### src/rtl/reg_bank_scan_seq_if.sv
// Bus bundle between the lab datapath and the register bank / select sequencer.
// The slave side is the bank; the master side loads entries and runs scans.
interface reg_bank_scan_seq_if #(
    parameter int WIDTH = 8
);
    logic             wr_en;
    logic [2:0]       wr_addr;
    logic [WIDTH-1:0] wr_data;
    logic             start;
    logic             stop;
    logic             loop_en;
    logic [WIDTH-1:0] a, b, c, d, e, f, g, h;
    logic [2:0]       sel;
    logic             busy;
    logic             done;

    modport master (
        output wr_en, wr_addr, wr_data, start, stop, loop_en,
        input  a, b, c, d, e, f, g, h, sel, busy, done
    );

    modport slave (
        input  wr_en, wr_addr, wr_data, start, stop, loop_en,
        output a, b, c, d, e, f, g, h, sel, busy, done
    );
endinterface

### src/rtl/reg_bank_scan_seq.sv
// Eight-entry register bank feeding an 8-to-1 byte mux, plus a sequencer
// that steps the mux select through 0..7, holding each index HOLD_CYCLES clocks.
//
// state     | meaning
// ST_IDLE   | Sel parked at 0, waiting for Start
// ST_SCAN   | stepping Sel; cnt_q counts clocks spent on the current index
module reg_bank_scan_seq #(
    parameter int WIDTH       = 8,
    parameter int HOLD_CYCLES = 4
) (
    input logic               clk_i,
    input logic               rst_i,
    reg_bank_scan_seq_if.slave bus
);
    localparam logic [1:0] ST_IDLE = 2'd0;
    localparam logic [1:0] ST_SCAN = 2'd1;

    localparam logic [7:0] HOLD_LAST = 8'(HOLD_CYCLES - 1);

    logic [WIDTH-1:0] regs_q [8];
    logic [1:0]       state_q, state_d;
    logic [2:0]       sel_q, sel_d;
    logic [7:0]       cnt_q, cnt_d;
    logic             done_q, done_d;

    always_ff @(posedge clk_i) begin
        if (rst_i) begin
            for (int i = 0; i < 8; i++) begin
                regs_q[i] <= '0;
            end
        end else if (bus.wr_en) begin
            regs_q[bus.wr_addr] <= bus.wr_data;
        end
    end

    always_comb begin
        state_d = state_q;
        sel_d   = sel_q;
        cnt_d   = cnt_q;
        done_d  = 1'b0;
        case (state_q)
            ST_IDLE: begin
                sel_d = 3'd0;
                cnt_d = 8'd0;
                if (bus.start && !bus.stop) begin
                    state_d = ST_SCAN;
                end
            end
            ST_SCAN: begin
                if (bus.stop) begin
                    state_d = ST_IDLE;
                    sel_d   = 3'd0;
                    cnt_d   = 8'd0;
                end else if (cnt_q != HOLD_LAST) begin
                    cnt_d = cnt_q + 8'd1;
                end else if (sel_q != 3'd7) begin
                    sel_d = sel_q + 3'd1;
                    cnt_d = 8'd0;
                end else if (bus.loop_en) begin
                    sel_d = 3'd0;
                    cnt_d = 8'd0;
                end else begin
                    state_d = ST_IDLE;
                    sel_d   = 3'd0;
                    cnt_d   = 8'd0;
                    done_d  = 1'b1;
                end
            end
            default: begin
                state_d = ST_IDLE;
                sel_d   = 3'd0;
                cnt_d   = 8'd0;
            end
        endcase
    end

    always_ff @(posedge clk_i) begin
        if (rst_i) begin
            state_q <= ST_IDLE;
            sel_q   <= 3'd0;
            cnt_q   <= 8'd0;
            done_q  <= 1'b0;
        end else begin
            state_q <= state_d;
            sel_q   <= sel_d;
            cnt_q   <= cnt_d;
            done_q  <= done_d;
        end
    end

    assign bus.a    = regs_q[0];
    assign bus.b    = regs_q[1];
    assign bus.c    = regs_q[2];
    assign bus.d    = regs_q[3];
    assign bus.e    = regs_q[4];
    assign bus.f    = regs_q[5];
    assign bus.g    = regs_q[6];
    assign bus.h    = regs_q[7];
    assign bus.sel  = sel_q;
    assign bus.busy = (state_q == ST_SCAN);
    assign bus.done = done_q;
endmodule

### src/flat_wrapper.sv
// flat-port wrapper written by rule: the top's interface ports become plain ports
module reg_bank_scan_seq_flat 
#(
    parameter int WIDTH       = 8,
    parameter int HOLD_CYCLES = 4
)
  (clk_i, rst_i, bus_wr_en, bus_wr_addr, bus_wr_data, bus_start, bus_stop, bus_loop_en, bus_a, bus_b, bus_c, bus_d, bus_e, bus_f, bus_g, bus_h, bus_sel, bus_busy, bus_done);
  reg_bank_scan_seq_if #(.WIDTH(WIDTH)) bus_i ();
  input logic clk_i;
  input logic rst_i;
  input wire logic [$bits(bus_i.wr_en)-1:0] bus_wr_en;
  input wire logic [$bits(bus_i.wr_addr)-1:0] bus_wr_addr;
  input wire logic [$bits(bus_i.wr_data)-1:0] bus_wr_data;
  input wire logic [$bits(bus_i.start)-1:0] bus_start;
  input wire logic [$bits(bus_i.stop)-1:0] bus_stop;
  input wire logic [$bits(bus_i.loop_en)-1:0] bus_loop_en;
  output wire logic [$bits(bus_i.a)-1:0] bus_a;
  output wire logic [$bits(bus_i.b)-1:0] bus_b;
  output wire logic [$bits(bus_i.c)-1:0] bus_c;
  output wire logic [$bits(bus_i.d)-1:0] bus_d;
  output wire logic [$bits(bus_i.e)-1:0] bus_e;
  output wire logic [$bits(bus_i.f)-1:0] bus_f;
  output wire logic [$bits(bus_i.g)-1:0] bus_g;
  output wire logic [$bits(bus_i.h)-1:0] bus_h;
  output wire logic [$bits(bus_i.sel)-1:0] bus_sel;
  output wire logic [$bits(bus_i.busy)-1:0] bus_busy;
  output wire logic [$bits(bus_i.done)-1:0] bus_done;
  assign bus_i.wr_en = bus_wr_en;
  assign bus_i.wr_addr = bus_wr_addr;
  assign bus_i.wr_data = bus_wr_data;
  assign bus_i.start = bus_start;
  assign bus_i.stop = bus_stop;
  assign bus_i.loop_en = bus_loop_en;
  assign bus_a = bus_i.a;
  assign bus_b = bus_i.b;
  assign bus_c = bus_i.c;
  assign bus_d = bus_i.d;
  assign bus_e = bus_i.e;
  assign bus_f = bus_i.f;
  assign bus_g = bus_i.g;
  assign bus_h = bus_i.h;
  assign bus_sel = bus_i.sel;
  assign bus_busy = bus_i.busy;
  assign bus_done = bus_i.done;
  reg_bank_scan_seq #(.WIDTH(WIDTH), .HOLD_CYCLES(HOLD_CYCLES)) u_core (.clk_i(clk_i), .rst_i(rst_i), .bus(bus_i));
endmodule
### config.mk
export PLATFORM = ihp-sg13g2
export DESIGN_NAME = reg_bank_scan_seq_flat
export DESIGN_NICKNAME = d
export VERILOG_FILES = /design/src/rtl/reg_bank_scan_seq_if.sv /design/src/rtl/reg_bank_scan_seq.sv /design/src/flat_wrapper.sv
export SDC_FILE = /design/constraint.sdc
export NUM_CORES = 1
export LEC_CHECK = 0
export ABC_AREA = 1
export BUFFER_PORTS_ARGS = -buffer_cell sg13g2_buf_2
export CAP_MARGIN = 30
export CORE_MARGIN = 35
export CORE_UTILIZATION = 53
export CTS_BUF_LIST = sg13g2_buf_16
export DETAILED_ROUTE_END_ITERATION = 16
export PLACE_DENSITY_LB_ADDON = 0.12
export SKIP_CTS_REPAIR_TIMING = 1
export SYNTH_ARGS = -nofsm -noshare
export SYNTH_HDL_FRONTEND = slang
export SYNTH_SLANG_ARGS = --single-unit
### constraint.sdc
create_clock -name clk_i -period 1.1 [get_ports clk_i]
set_input_delay 0.11 -clock clk_i [delete_from_list [all_inputs] [get_ports clk_i]]
set_output_delay 0.11 -clock clk_i [all_outputs]
set_load 0.05 [all_outputs]
### ihp-sg13g2_excerpts/config.mk
# Excerpt of ihp-sg13g2/config.mk
# The design's config.mk overrides what is set with ?=.
export DONT_USE_CELLS += \
sg13g2_lgcp_1 \
sg13g2_sighold \
sg13g2_slgcp_1 \
sg13g2_dfrbp_2
export IO_PLACER_V ?= Metal2
export IO_PLACER_H ?= Metal3
export CORE_MARGIN ?= 17.5
export PLACE_DENSITY ?= 0.65
export MIN_ROUTING_LAYER    ?= Metal2
export MAX_ROUTING_LAYER    ?= Metal5
### ihp-sg13g2_excerpts/tech.lef
# Excerpt of ihp-sg13g2/lef/sg13g2_tech.lef
LAYER Metal2
  TYPE ROUTING ;
  DIRECTION VERTICAL ;
  PITCH 0.48 ;
  WIDTH 0.20 ;
END Metal2
LAYER Metal3
  TYPE ROUTING ;
  DIRECTION HORIZONTAL ;
  PITCH 0.42 ;
  WIDTH 0.20 ;
END Metal3
LAYER Metal4
  TYPE ROUTING ;
  DIRECTION VERTICAL ;
  PITCH 0.48 ;
  WIDTH 0.20 ;
END Metal4
LAYER Metal5
  TYPE ROUTING ;
  DIRECTION HORIZONTAL ;
  PITCH 0.42 ;
  WIDTH 0.20 ;
END Metal5
# Excerpt of ihp-sg13g2/lef/sg13g2_stdcell.lef
SITE CoreSite
  CLASS CORE ;
  SIZE 0.48 BY 3.78 ;
END CoreSite
### ihp-sg13g2_excerpts/setRC.tcl
# Excerpt of ihp-sg13g2/setRC.tcl
# kohm/um and pF/um, for estimates until the routed wires are extracted.
set_layer_rc -layer Metal2 -resistance 2.53519E-03 -capacitance 1.69121E-04
set_layer_rc -layer Metal3 -resistance 1.54329E-03 -capacitance 1.82832E-04
set_layer_rc -layer Metal4 -resistance 6.31424E-04 -capacitance 1.66454E-04
set_layer_rc -layer Metal5 -resistance 6.84051E-04 -capacitance 8.57431E-05
set_wire_rc -signal -resistance 2.07259E-03 -capacitance 1.73072E-04
set_wire_rc -clock -resistance 2.48603E-03 -capacitance 1.44812E-04
### ihp-sg13g2_excerpts/cells.lib
/* Parts of the Liberty data used for synthesis and timing (excerpt, values as in the source).
   Cells: for some kinds of gate, the type with the most total area after synthesis of run 1. It
   also covers part of the worst setup path after layout of run 1. Delay tables are given for some
   arcs of that path, cut to the rows and columns near its slews and loads. Other cells, attributes
   and tables are omitted. */
/* ihp-sg13g2/lib/sg13g2_stdcell_typ_1p20V_25C.lib */
library (sg13g2_stdcell_typ_1p20V_25C) {
  delay_model : table_lookup;
  capacitive_load_unit (1,pf);
  leakage_power_unit : "1pW";
  time_unit : "1ns";
  voltage_unit : "1V";
  input_threshold_pct_fall : 50;
  input_threshold_pct_rise : 50;
  nom_temperature : 25;
  nom_voltage : 1.2;
  output_threshold_pct_fall : 50;
  output_threshold_pct_rise : 50;
  slew_lower_threshold_pct_fall : 20;
  slew_lower_threshold_pct_rise : 20;
  slew_upper_threshold_pct_fall : 80;
  slew_upper_threshold_pct_rise : 80;
  operating_conditions (sg13g2_stdcell_typ_1p20V_25C) {
    process : 1;
    temperature : 25;
    voltage : 1.2;
  }
  lu_table_template (TIMING_DELAY_7x7ds1) {
    variable_1 : input_net_transition;
    variable_2 : total_output_net_capacitance;
  }
  cell (sg13g2_dfrbpq_1) {
    area : 48.9888;
    cell_leakage_power : 510.516;
    pin (Q) {
      direction : "output";
      function : "IQ";
      timing () {
        related_pin : "CLK";
        timing_sense : non_unate;
        timing_type : rising_edge;
        cell_rise (TIMING_DELAY_7x7ds1) {
          index_1 ("0.0186, 0.0966");
          index_2 ("0.001, 0.0234, 0.039");
          values ( \
            "0.156312, 0.221556, 0.264872", \
            "0.193883, 0.259702, 0.303134" \
          );
        }
      }
    }
    pin (CLK) {
      direction : "input";
      capacitance : 0.00276968;
      rise_capacitance : 0.00296935;
      fall_capacitance : 0.00253673;
    }
    pin (D) {
      direction : "input";
      capacitance : 0.00141962;
      rise_capacitance : 0.00140953;
      fall_capacitance : 0.00142972;
    }
    pin (RESET_B) {
      direction : "input";
      capacitance : 0.00508666;
      rise_capacitance : 0.00509659;
      fall_capacitance : 0.00507838;
    }
    ff (IQ,IQN) {
      clear : "RESET_B'";
      clocked_on : "CLK";
      next_state : "D";
    }
  }
  cell (sg13g2_inv_2) {
    area : 7.2576;
    pin (Y) {
      direction : "output";
      function : "!(A)";
      timing () {
        related_pin : "A";
        timing_sense : negative_unate;
        timing_type : combinational;
        cell_rise (TIMING_DELAY_7x7ds1) {
          index_1 ("0.0186, 0.0966");
          index_2 ("0.001, 0.0468");
          values ( \
            "0.0178818, 0.0843021", \
            "0.0336635, 0.126716" \
          );
        }
      }
    }
    pin (A) {
      direction : "input";
      capacitance : 0.00567488;
      rise_capacitance : 0.0057764;
      fall_capacitance : 0.00557335;
    }
  }
  cell (sg13g2_nand2_1) {
    area : 7.2576;
    cell_leakage_power : 81.2456;
    pin (Y) {
      direction : "output";
      function : "!(A*B)";
    }
    pin (A) {
      direction : "input";
      capacitance : 0.00288593;
      rise_capacitance : 0.00292764;
      fall_capacitance : 0.00284422;
    }
    pin (B) {
      direction : "input";
      capacitance : 0.00297812;
      rise_capacitance : 0.00309603;
      fall_capacitance : 0.0028602;
    }
  }
  cell (sg13g2_nand2_2) {
    area : 10.8864;
    pin (Y) {
      direction : "output";
      function : "!(A*B)";
      timing () {
        related_pin : "B";
        timing_sense : negative_unate;
        timing_type : combinational;
        cell_fall (TIMING_DELAY_7x7ds1) {
          index_1 ("0.0186, 0.0966, 0.174");
          index_2 ("0.001, 0.0468, 0.078");
          values ( \
            "0.0335398, 0.133185, 0.199677", \
            "0.0573555, 0.170153, 0.237361", \
            "0.0707263, 0.201703, 0.271956" \
          );
        }
      }
    }
    pin (A) {
      direction : "input";
      capacitance : 0.00559162;
      rise_capacitance : 0.00568422;
      fall_capacitance : 0.00549903;
    }
    pin (B) {
      direction : "input";
      capacitance : 0.00571313;
      rise_capacitance : 0.00595231;
      fall_capacitance : 0.00547395;
    }
  }
  cell (sg13g2_nor2_1) {
    area : 7.2576;
    cell_leakage_power : 82.9235;
    pin (Y) {
      direction : "output";
      function : "!(A+B)";
      timing () {
        related_pin : "B";
        timing_sense : negative_unate;
        timing_type : combinational;
        cell_rise (TIMING_DELAY_7x7ds1) {
          index_1 ("0.0186, 0.0966, 0.174, 0.3294");
          index_2 ("0.001, 0.0234");
          values ( \
            "0.0354437, 0.167884", \
            "0.0583183, 0.203188", \
            "0.0706742, 0.236449", \
            "0.0875366, 0.294866" \
          );
        }
      }
    }
    pin (A) {
      direction : "input";
      capacitance : 0.00304068;
      rise_capacitance : 0.00301218;
      fall_capacitance : 0.00306918;
    }
    pin (B) {
      direction : "input";
      capacitance : 0.00291906;
      rise_capacitance : 0.00299277;
      fall_capacitance : 0.00284534;
    }
  }
  cell (sg13g2_nor2b_1) {
    area : 9.072;
    pin (Y) {
      direction : "output";
      function : "!(A+!B_N)";
      timing () {
        related_pin : "A";
        timing_sense : negative_unate;
        timing_type : combinational;
        cell_fall (TIMING_DELAY_7x7ds1) {
          index_1 ("0.0186, 0.0966, 0.174");
          index_2 ("0.001, 0.0234");
          values ( \
            "0.0218649, 0.0737125", \
            "0.0430792, 0.119788", \
            "0.0544813, 0.15415" \
          );
        }
      }
    }
    pin (A) {
      direction : "input";
      capacitance : 0.00292348;
      rise_capacitance : 0.00299738;
      fall_capacitance : 0.00284958;
    }
    pin (B_N) {
      direction : "input";
      capacitance : 0.00226593;
      rise_capacitance : 0.00229613;
      fall_capacitance : 0.00223574;
    }
  }
  cell (sg13g2_nor3_2) {
    area : 16.3296;
    pin (Y) {
      direction : "output";
      function : "!(A+B+C)";
      timing () {
        related_pin : "C";
        timing_sense : negative_unate;
        timing_type : combinational;
        cell_rise (TIMING_DELAY_7x7ds1) {
          index_1 ("0.0186, 0.0966");
          index_2 ("0.001, 0.0468, 0.078");
          values ( \
            "0.0462979, 0.253526, 0.390759", \
            "0.0695274, 0.282839, 0.420789" \
          );
        }
      }
    }
    pin (A) {
      direction : "input";
      capacitance : 0.00575969;
      rise_capacitance : 0.00569391;
      fall_capacitance : 0.00582547;
    }
    pin (B) {
      direction : "input";
      capacitance : 0.0057518;
      rise_capacitance : 0.00575015;
      fall_capacitance : 0.00575344;
    }
    pin (C) {
      direction : "input";
      capacitance : 0.00557185;
      rise_capacitance : 0.00574315;
      fall_capacitance : 0.00540054;
    }
  }
  cell (sg13g2_o21ai_1) {
    area : 9.072;
    cell_leakage_power : 126.64;
    pin (Y) {
      direction : "output";
      function : "!((A1+A2)*B1)";
    }
    pin (A1) {
      direction : "input";
      capacitance : 0.00337155;
      rise_capacitance : 0.00346418;
      fall_capacitance : 0.00327892;
    }
    pin (A2) {
      direction : "input";
      capacitance : 0.0033406;
      rise_capacitance : 0.00352754;
      fall_capacitance : 0.00315366;
    }
    pin (B1) {
      direction : "input";
      capacitance : 0.00320963;
      rise_capacitance : 0.00329962;
      fall_capacitance : 0.00311964;
    }
  }
}
# Word level (Yosys, flattened, before mapping)
# Memories as Yosys holds them, arrays and structs flattened.
# Index checks and enable logic that the tools add are counted.
[op_classes]
add_sub_neg = 2
eq_ne = 7
mux = 16
bitwise = 2
n_reduce_logical = 8
[op_table]
columns = ["operator", "n"]
rows = [
  ["3-bit inequality test, second input constant", 4],
  ["2-bit 2-to-1 mux", 5],
  ["8-bit by 1-bit adder with 8-bit output, second input constant", 1],
  ["8-bit 2-to-1 mux", 1],
  ["8-bit by 2-bit inequality test with 1-bit output, second input constant", 1],
  ["8-bit OR reduction", 1],
  ["1-bit 2-to-1 mux", 7],
  ["3-bit 2-to-1 mux", 2],
  ["5-bit OR reduction", 1],
  ["2-bit case mux with 2 select lines", 1],
  ["4-bit AND reduction", 1],
  ["4-bit OR reduction", 1],
  ["3-bit by 1-bit adder with 3-bit output, second input constant", 1],
  ["3-bit OR reduction", 1],
  ["2-bit by 1-bit == test with 1-bit output, second input constant", 1],
  ["2-bit logical NOT", 1],
  ["2-bit by 1-bit inequality test with 1-bit output, second input constant", 1],
  ["1-bit inverter", 2],
  ["1-bit logical AND", 1],
  ["1-bit logical NOT", 1],
]
[word_totals]
register_bits = 14
ramBits = 64
in_bits = 17
wordCells = 40
memories = 1
[mem_list]
columns = ["memory", "words", "word_bits", "read_ports", "rd_ports_with_merged_regs", "wr", "line", "source"]
rows = [
  ["u_core.regs_q", 8, 8, 8, 0, 8, "reg_bank_scan_seq.sv:20", "logic [WIDTH-1:0] regs_q [8];"],
]

# Logic depth before layout (Yosys ltp)
# Gate-level depths: netlist of run 1.
[depth]
word_depth = 5
depth_mapped = 7

# Worst setup path before layout of run 1
# No wires, ideal clock.
[synth_path]
path_kind = "flip-flop to flip-flop"
start = "register u_core.state_q[0]"
end = "register u_core.cnt_q[3]"
setup_time_ps = 129
t_arrival_ps = 848
t_required_ps = 971
path_slack_ps = 123
stages_incl_launch_ff = 7
n_path_buf = 0
cell_sequence = "dfrbpq_1 > inv_1 > nor3_1 > inv_1 > nor2_1 > inv_2 > nor3_1"
[synth_via]
elab_chain_len = 3
[synth_rtl]
columns = ["item", "line", "source"]
rows = [
  ["start, declared", "reg_bank_scan_seq.sv:21", "logic [1:0] state_q, state_d;"],
  ["start signal, assigned", "reg_bank_scan_seq.sv:84", "state_q <= state_d;"],
  ["2-bit by 1-bit == test with 1-bit output", "reg_bank_scan_seq.sv:41", "case (state_q)"],
  ["1-bit inverter (no line)", "-", ""],
  ["4-bit OR reduction (no line)", "-", ""],
  ["end signal, assigned", "reg_bank_scan_seq.sv:86", "cnt_q <= cnt_d;"],
  ["end, declared", "reg_bank_scan_seq.sv:23", "logic [7:0] cnt_q, cnt_d;"],
]
# No other way between the ends.
# A chain may end at the register's enable or synchronous reset.

# Final worst setup path of run 1
[layout_path]
start = "register u_core.cnt_q[0]"
end = "register u_core.state_q[0]"
[layout_via]
elab_chain_len = 3
[layout_rtl]
columns = ["item", "line", "source"]
rows = [
  ["8-bit by 2-bit inequality test with 1-bit output", "reg_bank_scan_seq.sv:54", "end else if (cnt_q != HOLD_LAST) begin"],
  ["3-bit inequality test (no line)", "-", ""],
  ["4-bit AND reduction (no line)", "-", ""],
]
# No other way between the ends.

# Cells and area after synthesis of run 1, for the excerpt's cell types
[synth_cell_usage]
columns = ["cell", "n", "total_area_um2"]
rows = [
  ["dfrbpq_1", 77, 3772.1],
  ["o21ai_1", 65, 589.7],
  ["nand2_1", 72, 522.5],
  ["nor2_1", 15, 108.9],
  ["nor2b_1", 9, 81.6],
  ["nand2_2", 5, 54.4],
  ["inv_2", 5, 36.3],
  ["nor3_2", 2, 32.7],
  ["other types (15)", 50, 459.0],
  ["total", 300, 5657.3],
]

# Cell delays on the worst setup path of the routed design of run 1
# Loads are pin plus wire capacitance. Wire resistance can move a delay away from a plain table lookup.
[layout_launch]
path_kind = "flip-flop to flip-flop"
launch_clk_at_ns = 0.2092
[layout_arcs]
columns = ["cell", "arc", "edge_in_out", "input_wire_delay_ns", "input_transition_ns", "load_pF", "cell_delay_ns", "t_out_ns"]
rows = [
  ["dfrbpq_1", "CLK->Q", "rise->rise", 0.0000, 0.0233, 0.0200, 0.2139, 0.4231],
  ["nand2_2", "B->Y", "rise->fall", 0.0002, 0.0887, 0.0103, 0.0776, 0.5009],
  ["inv_2", "A->Y", "fall->rise", 0.0001, 0.0506, 0.0141, 0.0464, 0.5474],
  ["nand2b_2", "B->Y", "rise->fall", 0.0001, 0.0400, 0.0101, 0.0544, 0.6019],
  ["nor3_2", "C->Y", "fall->rise", 0.0001, 0.0446, 0.0183, 0.1331, 0.7351],
  ["nand3_1", "A->Y", "rise->fall", 0.0002, 0.1482, 0.0168, 0.1928, 0.9282],
  ["nor2_1", "B->Y", "fall->rise", 0.0002, 0.1721, 0.0040, 0.0924, 1.0209],
  ["nor2b_1", "A->Y", "rise->fall", 0.0000, 0.0763, 0.0026, 0.0426, 1.0635],
]
[layout_path_end]
t_arrival_ns = 1.0635
t_required_ns = 1.1935
path_slack_ns = 0.1300

==> results of run 1 <==
## state kept, by name, indices dropped and copies added, names as in the netlist
register	count
u_core.bus.sel	3
u_core.bus.done	1
u_core.regs_q	64
u_core.cnt_q	8
u_core.state_q	1
## cell families (layout without fill, tap and decap cells)
family | count (synthesis) | in the layout | synth area share, %
buf+inv | 25 | 134 | 3.05
simple gates | 122 | 122 | 17.5
other cells | 1 | 77 | 0.128
flops | 77 | 77 | 66.7
xor+xnor | 2 | 2 | 0.513
compound gates | 73 | 73 | 12.1
## Yosys cell counts (4+ instances only)
cell,n
o21ai_1,65
a21oi_1,4
inv_1,18
dfrbpq_1,77
a21oi_2,4
nand2_2,5
nor2b_1,9
inv_2,5
nand2_1,72
nor3_1,7
nor2_1,15
nand3_1,4
## per-layer routing
layer,wire [um],up-vias,share of wire [%]
Metal5,0,-,0
Metal4,123,0,0.92
Metal3,5770,33,43
Metal2,7420,1112,56
Metal1,-,1342,-
## per-stage QoR
stage	cells	util, %
final	485	76.7
after floorplan	376	-
after CTS	485	76.7
after global routing	485	76.7
after detailed placement	465	68.9
after global placement	465	68.9
## layout by cell type, fill, tap and decap left out, drive strengths merged
cell / count
buf: 108
dfrbpq: 77
tiehi: 77
nand2: 77
o21ai: 65
inv: 26
nor2: 17
nor2b: 9
nor3: 9
a21oi: 8
nand3: 4
nand3b: 2
xnor2: 2
nand2b: 2
nor4: 1
nand4: 1
## worst max-delay path by stage
stage | cells past startpoint | slack [ns] | startpoint | end
2_1_floorplan | 6 | 0.12 | u_core.state_q[0] | u_core.cnt_q[3]
3_3_place_gp | 6 | 0.17 | rst_i | u_core.regs_q[7][1]
3_5_place_dp | 5 | 0.1 | rst_i | u_core.regs_q[7][4]
4_1_cts | 7 | 0.14 | u_core.cnt_q[0] | u_core.state_q[0]
5_1_grt | 7 | 0.04 | u_core.cnt_q[0] | u_core.state_q[0]
6_report | 7 | 0.13 | u_core.cnt_q[0] | u_core.state_q[0]
## cell type report
class                   count  area, sq um
clock buffers              17          771
clock inverters             3         16.3
multi-input cells         197         1710
fillers                   430         2370
repair buffers             91          816
tie cells                  77          559
flip-flops and latches     77         3770
inverters                  23          134
## critical path: stages (launching register included)
cell and delay, ns:
dfrbpq_1 0.21, nand2_2 0.08, inv_2 0.05, nand2b_2 0.05, nor3_2 0.13, nand3_1 0.19
nor2_1 0.09, nor2b_1 0.04
## where the power goes
part,internal [mW],switching (mW),total (mW)
Combinational,0.0662,0.230,0.297
Sequential,3.86,0.0173,3.88
Clock,2.23,0.889,3.12
Total,6.16,1.14,7.30
==> results.cfg, run 1 <==
[run_status]
status = complete, but fails checks
violations = fanout limit

[pwr]
power_leakage_nw = 202
p_total_mw = 7.30
powerDensity_nw_per_um2 = 939
ir_worst_vdd_uv = 9910

[routing]
drtPass1Iterations = 4
vias_per_cell = 5.13
routed_wl_mm = 13.3
vias = 2487
drtIter0Drc = 116
ant_nets = 0
drc = 0
wl_per_cell_um = 27.4

[global_routing]
grt_usage_pct = 5.97
use_metal3_pct = 9.24
antenna_found_initial = 0
grt-ovfl-total = 0
gr-usage-metal2_pct = 15.3
grt_pass1_vias = 2584
grt_max_degree = 17
busiest_layer = Metal2
metal4_usage_pct = 0
grt_pass1_wl_mm = 19.5

[sta]
final.setup.tns_ns = 0
drv_fanout = 1
rsz0062_at_grt = false
clock.fmax_mhz = 1030
slew_violations = 0
hold_slack_ns = 0.0926
setup_slack_ns = 0.130
tightest_slew_ns = 0.336
fin_crit_sh_pct = 88.2
max_slew_margin_pct = 86.6
setup_viol = 0
skew_ns = 0.00195
period_needed_ns = 0.970
hold_viol_final = 0

[setup_path]
critical_path_class = register to register
reg2reg_slack_ns = 0.13
critPathCaptureType = register
startpoint_type = register
cp.required_ns = 1.19
r2r-end = u_core.state_q[0]
crit_arrival_ns = 1.06
reg2reg_from = u_core.cnt_q[0]
crit_fanout = 5
reg2regPathDepth = 7

[clock_tree]
clk_pin_slew_ns = 0.02
cts_tree = built
clk_latency_ns = 0.21
cts_buffers = 17
cts_buffer_depth = 2
htree_levels = 4
cts_root_buf = buf_16
cts_num_sinks = 77

[place]
dp_hpwl_mm = 10.2
io_buffers = 85
globalplace.congestion = 0.532
placed_area_sq_um = 6990
dp_slack_ns = 0.0964

[worst_hold_path]
hp-start = bus_stop
whs_path_depth = 3
hold_path_end = u_core.state_q[0]
hold_class = primary input to register

[floorplan]
die_x_um = 173
ios = 86
core_area_sq_um = 10100
die_h_um = 173
start_util_pct = 55.8
taps = 0
rows = 26
fp.dieArea_sq_um = 30000

[synthesis]
synth_cell_types = 23
syn_inst = 300
syn_area_per_cell_sq_um = 18.9
synth_area_leader_cell = dfrbpq_1
syn_area_sq_um = 5660
yosys_warnings = 1
synth_flop_cell = dfrbpq_1
ys_seq_area_share_pct = 66.7
synth.area.top_cells = dfrbpq_1 67%, o21ai_1 10%, nand2_1 9.2%
synthDominantCellAreaShare_pct = 66.7
ys_ff_latch = 77

[layout]
nNetsFinal = 501
syn_to_final_growth_pct = 37.4
drive_above_1_share_pct = 25.2
diodes = 0
final_area_sq_um = 7770

[flow_run]
max-cap-violations = 0
No activity file was read; power rests on OpenSTA's default activity.
==> run 2: changes to the inputs <==
CTS_BUF_LIST = not set   (was sg13g2_buf_16)
==> results.cfg, run 2 (same netlist as run 1, synthesis figures left out) <==
[run_status]
status = complete, but fails checks
violations = fanout limit

[sta]
hold_viol_final = 0
final.setup.tns_ns = 0
max_slew_margin_pct = 86.9
slew_violations = 0
drv_fanout = 1
rsz0062_at_grt = false
period_needed_ns = 0.926
setup_viol = 0
tightest_slew_ns = 0.328
clock.fmax_mhz = 1080
skew_ns = 0.00209
fin_crit_sh_pct = 84.2

[routing]
ant_nets = 0
drt-metal2-wl_mm = 7.08
metal3WireLength_mm = 5.73
routed_wl_mm = 12.9
vias = 2446
drtPass1Iterations = 4
wl_metal4_um = 77
drtIter0Drc = 120
drc = 0
vias_per_cell = 5.01
wl_per_cell_um = 26.4

[place]
dp_hpwl_mm = 10.2
io_buffers = 85
place_inst = 465
globalplace.congestion = 0.532

[layout]
nNetsFinal = 504
drive_above_1_share_pct = 25.0
largest_reg_flops = 64
top_register = u_core.regs_q
diodes = 0
layout_common_cells = 86 x buf_2, 77 x dfrbpq_1, 77 x tiehi, 72 x nand2_1, 65 x o21ai_1
finalNonFillerCells = 488
nFillCells = 467
syn_to_final_growth_pct = 31.6
final_common_cell = buf_2

[floorplan]
taps = 0
die_x_um = 173
fp.dieArea_sq_um = 30000
ios = 86
die_h_um = 173
rows = 26
start_util_pct = 55.8
core_area_sq_um = 10100

[setup_path]
startpoint_type = register
reg2reg_from = u_core.cnt_q[0]
crit_fanout = 5
reg2regPathDepth = 8
critical_path_class = register to register
crit_arrival_ns = 1.14
cp.required_ns = 1.32
r2r-end = u_core.bus.sel[1]
reg2reg_slack_ns = 0.17
critPathCaptureType = register

[pwr]
ir_worst_vdd_uv = 29000
p_total_mw = 5.97
powerDensity_nw_per_um2 = 803
power_leakage_nw = 211

[global_routing]
grt-ovfl-total = 0
grt_pass1_wl_mm = 18.9
antenna_found_initial = 0
grt_usage_pct = 5.81
grt_pass1_vias = 2575
grt_max_degree = 17

[worst_hold_path]
hold_class = primary input to register
hold_path_end = u_core.state_q[0]
whs_path_depth = 4
hp-start = bus_start

[clock_tree]
cts_buffer_depth = 2
cts_num_sinks = 77
clk_latency_ns = 0.33
clk_pin_slew_ns = 0.03
cts_root_buf = buf_4
cts_buffers = 17
cts_tree = built
htree_levels = 4

[flow_run]
max-cap-violations = 0
-- run 2: cell types whose count changed in the layout (fill, tap and decap cells not counted), sizes merged --
cell and change:
dlygate4sd3 +3
-- run 2: per-stage QoR --
step	setup WS (ns)	util [%]	instance area [sq um]	hold WS [ns]
floorplan	0.123	-	6210	0.230
global placement	0.172	68.9	6990	0.276
detailed placement	0.0964	68.9	6990	0.281
CTS	0.152	72.9	7400	-0.0396
global route	0.0686	73.4	7440	0.0531
finish	0.174	73.4	7440	0.0483
-- run 2: worst max-delay path, stage by stage (launching register included) --
cell	delay, ns
dfrbpq_1	0.22
nand2_2	0.08
inv_2	0.05
nand2b_2	0.05
nor3_2	0.13
buf_1	0.13
nand3_1	0.08
nand2_1	0.04
nor2_1	0.03
-- run 2: cell type report --
class                      instances  area [sq um]  area share (%)
sequential                        77          3770            50.7
multi-input combinational        197          1710            22.9
timing repair buffer              94           865            11.6
tie                               77           559            7.51
clock buffer                      17           392            5.26
inverter                          23           134            1.80
clock inverter                     3          16.3           0.219
-- run 2: power breakdown --
part | internal (mW) | total (mW) | switching [mW]
Clock | 1.10 | 1.81 | 0.703
Sequential | 3.85 | 3.87 | 0.0167
Combinational | 0.0719 | 0.300 | 0.229
-- run 2: how the worst max path moves through the flow --
stage | endpoint | depth (start not counted) | slack (ns) | from
floorplan | u_core.cnt_q[3] | 6 | 0.12 | u_core.state_q[0]
global placement | u_core.regs_q[7][1] | 6 | 0.17 | rst_i
detailed placement | u_core.regs_q[7][4] | 5 | 0.1 | rst_i
CTS | u_core.cnt_q[7] | 5 | 0.15 | u_core.cnt_q[0]
global route | u_core.cnt_q[7] | 5 | 0.07 | u_core.cnt_q[0]
finish | u_core.bus.sel[1] | 8 | 0.17 | u_core.cnt_q[0]
-- run 2: routing by layer --
metal	track usage [%]	part of all wire (%)
Metal2	14.3	55
Metal3	9.40	44
Metal4	0	0.60
Metal5	0	0
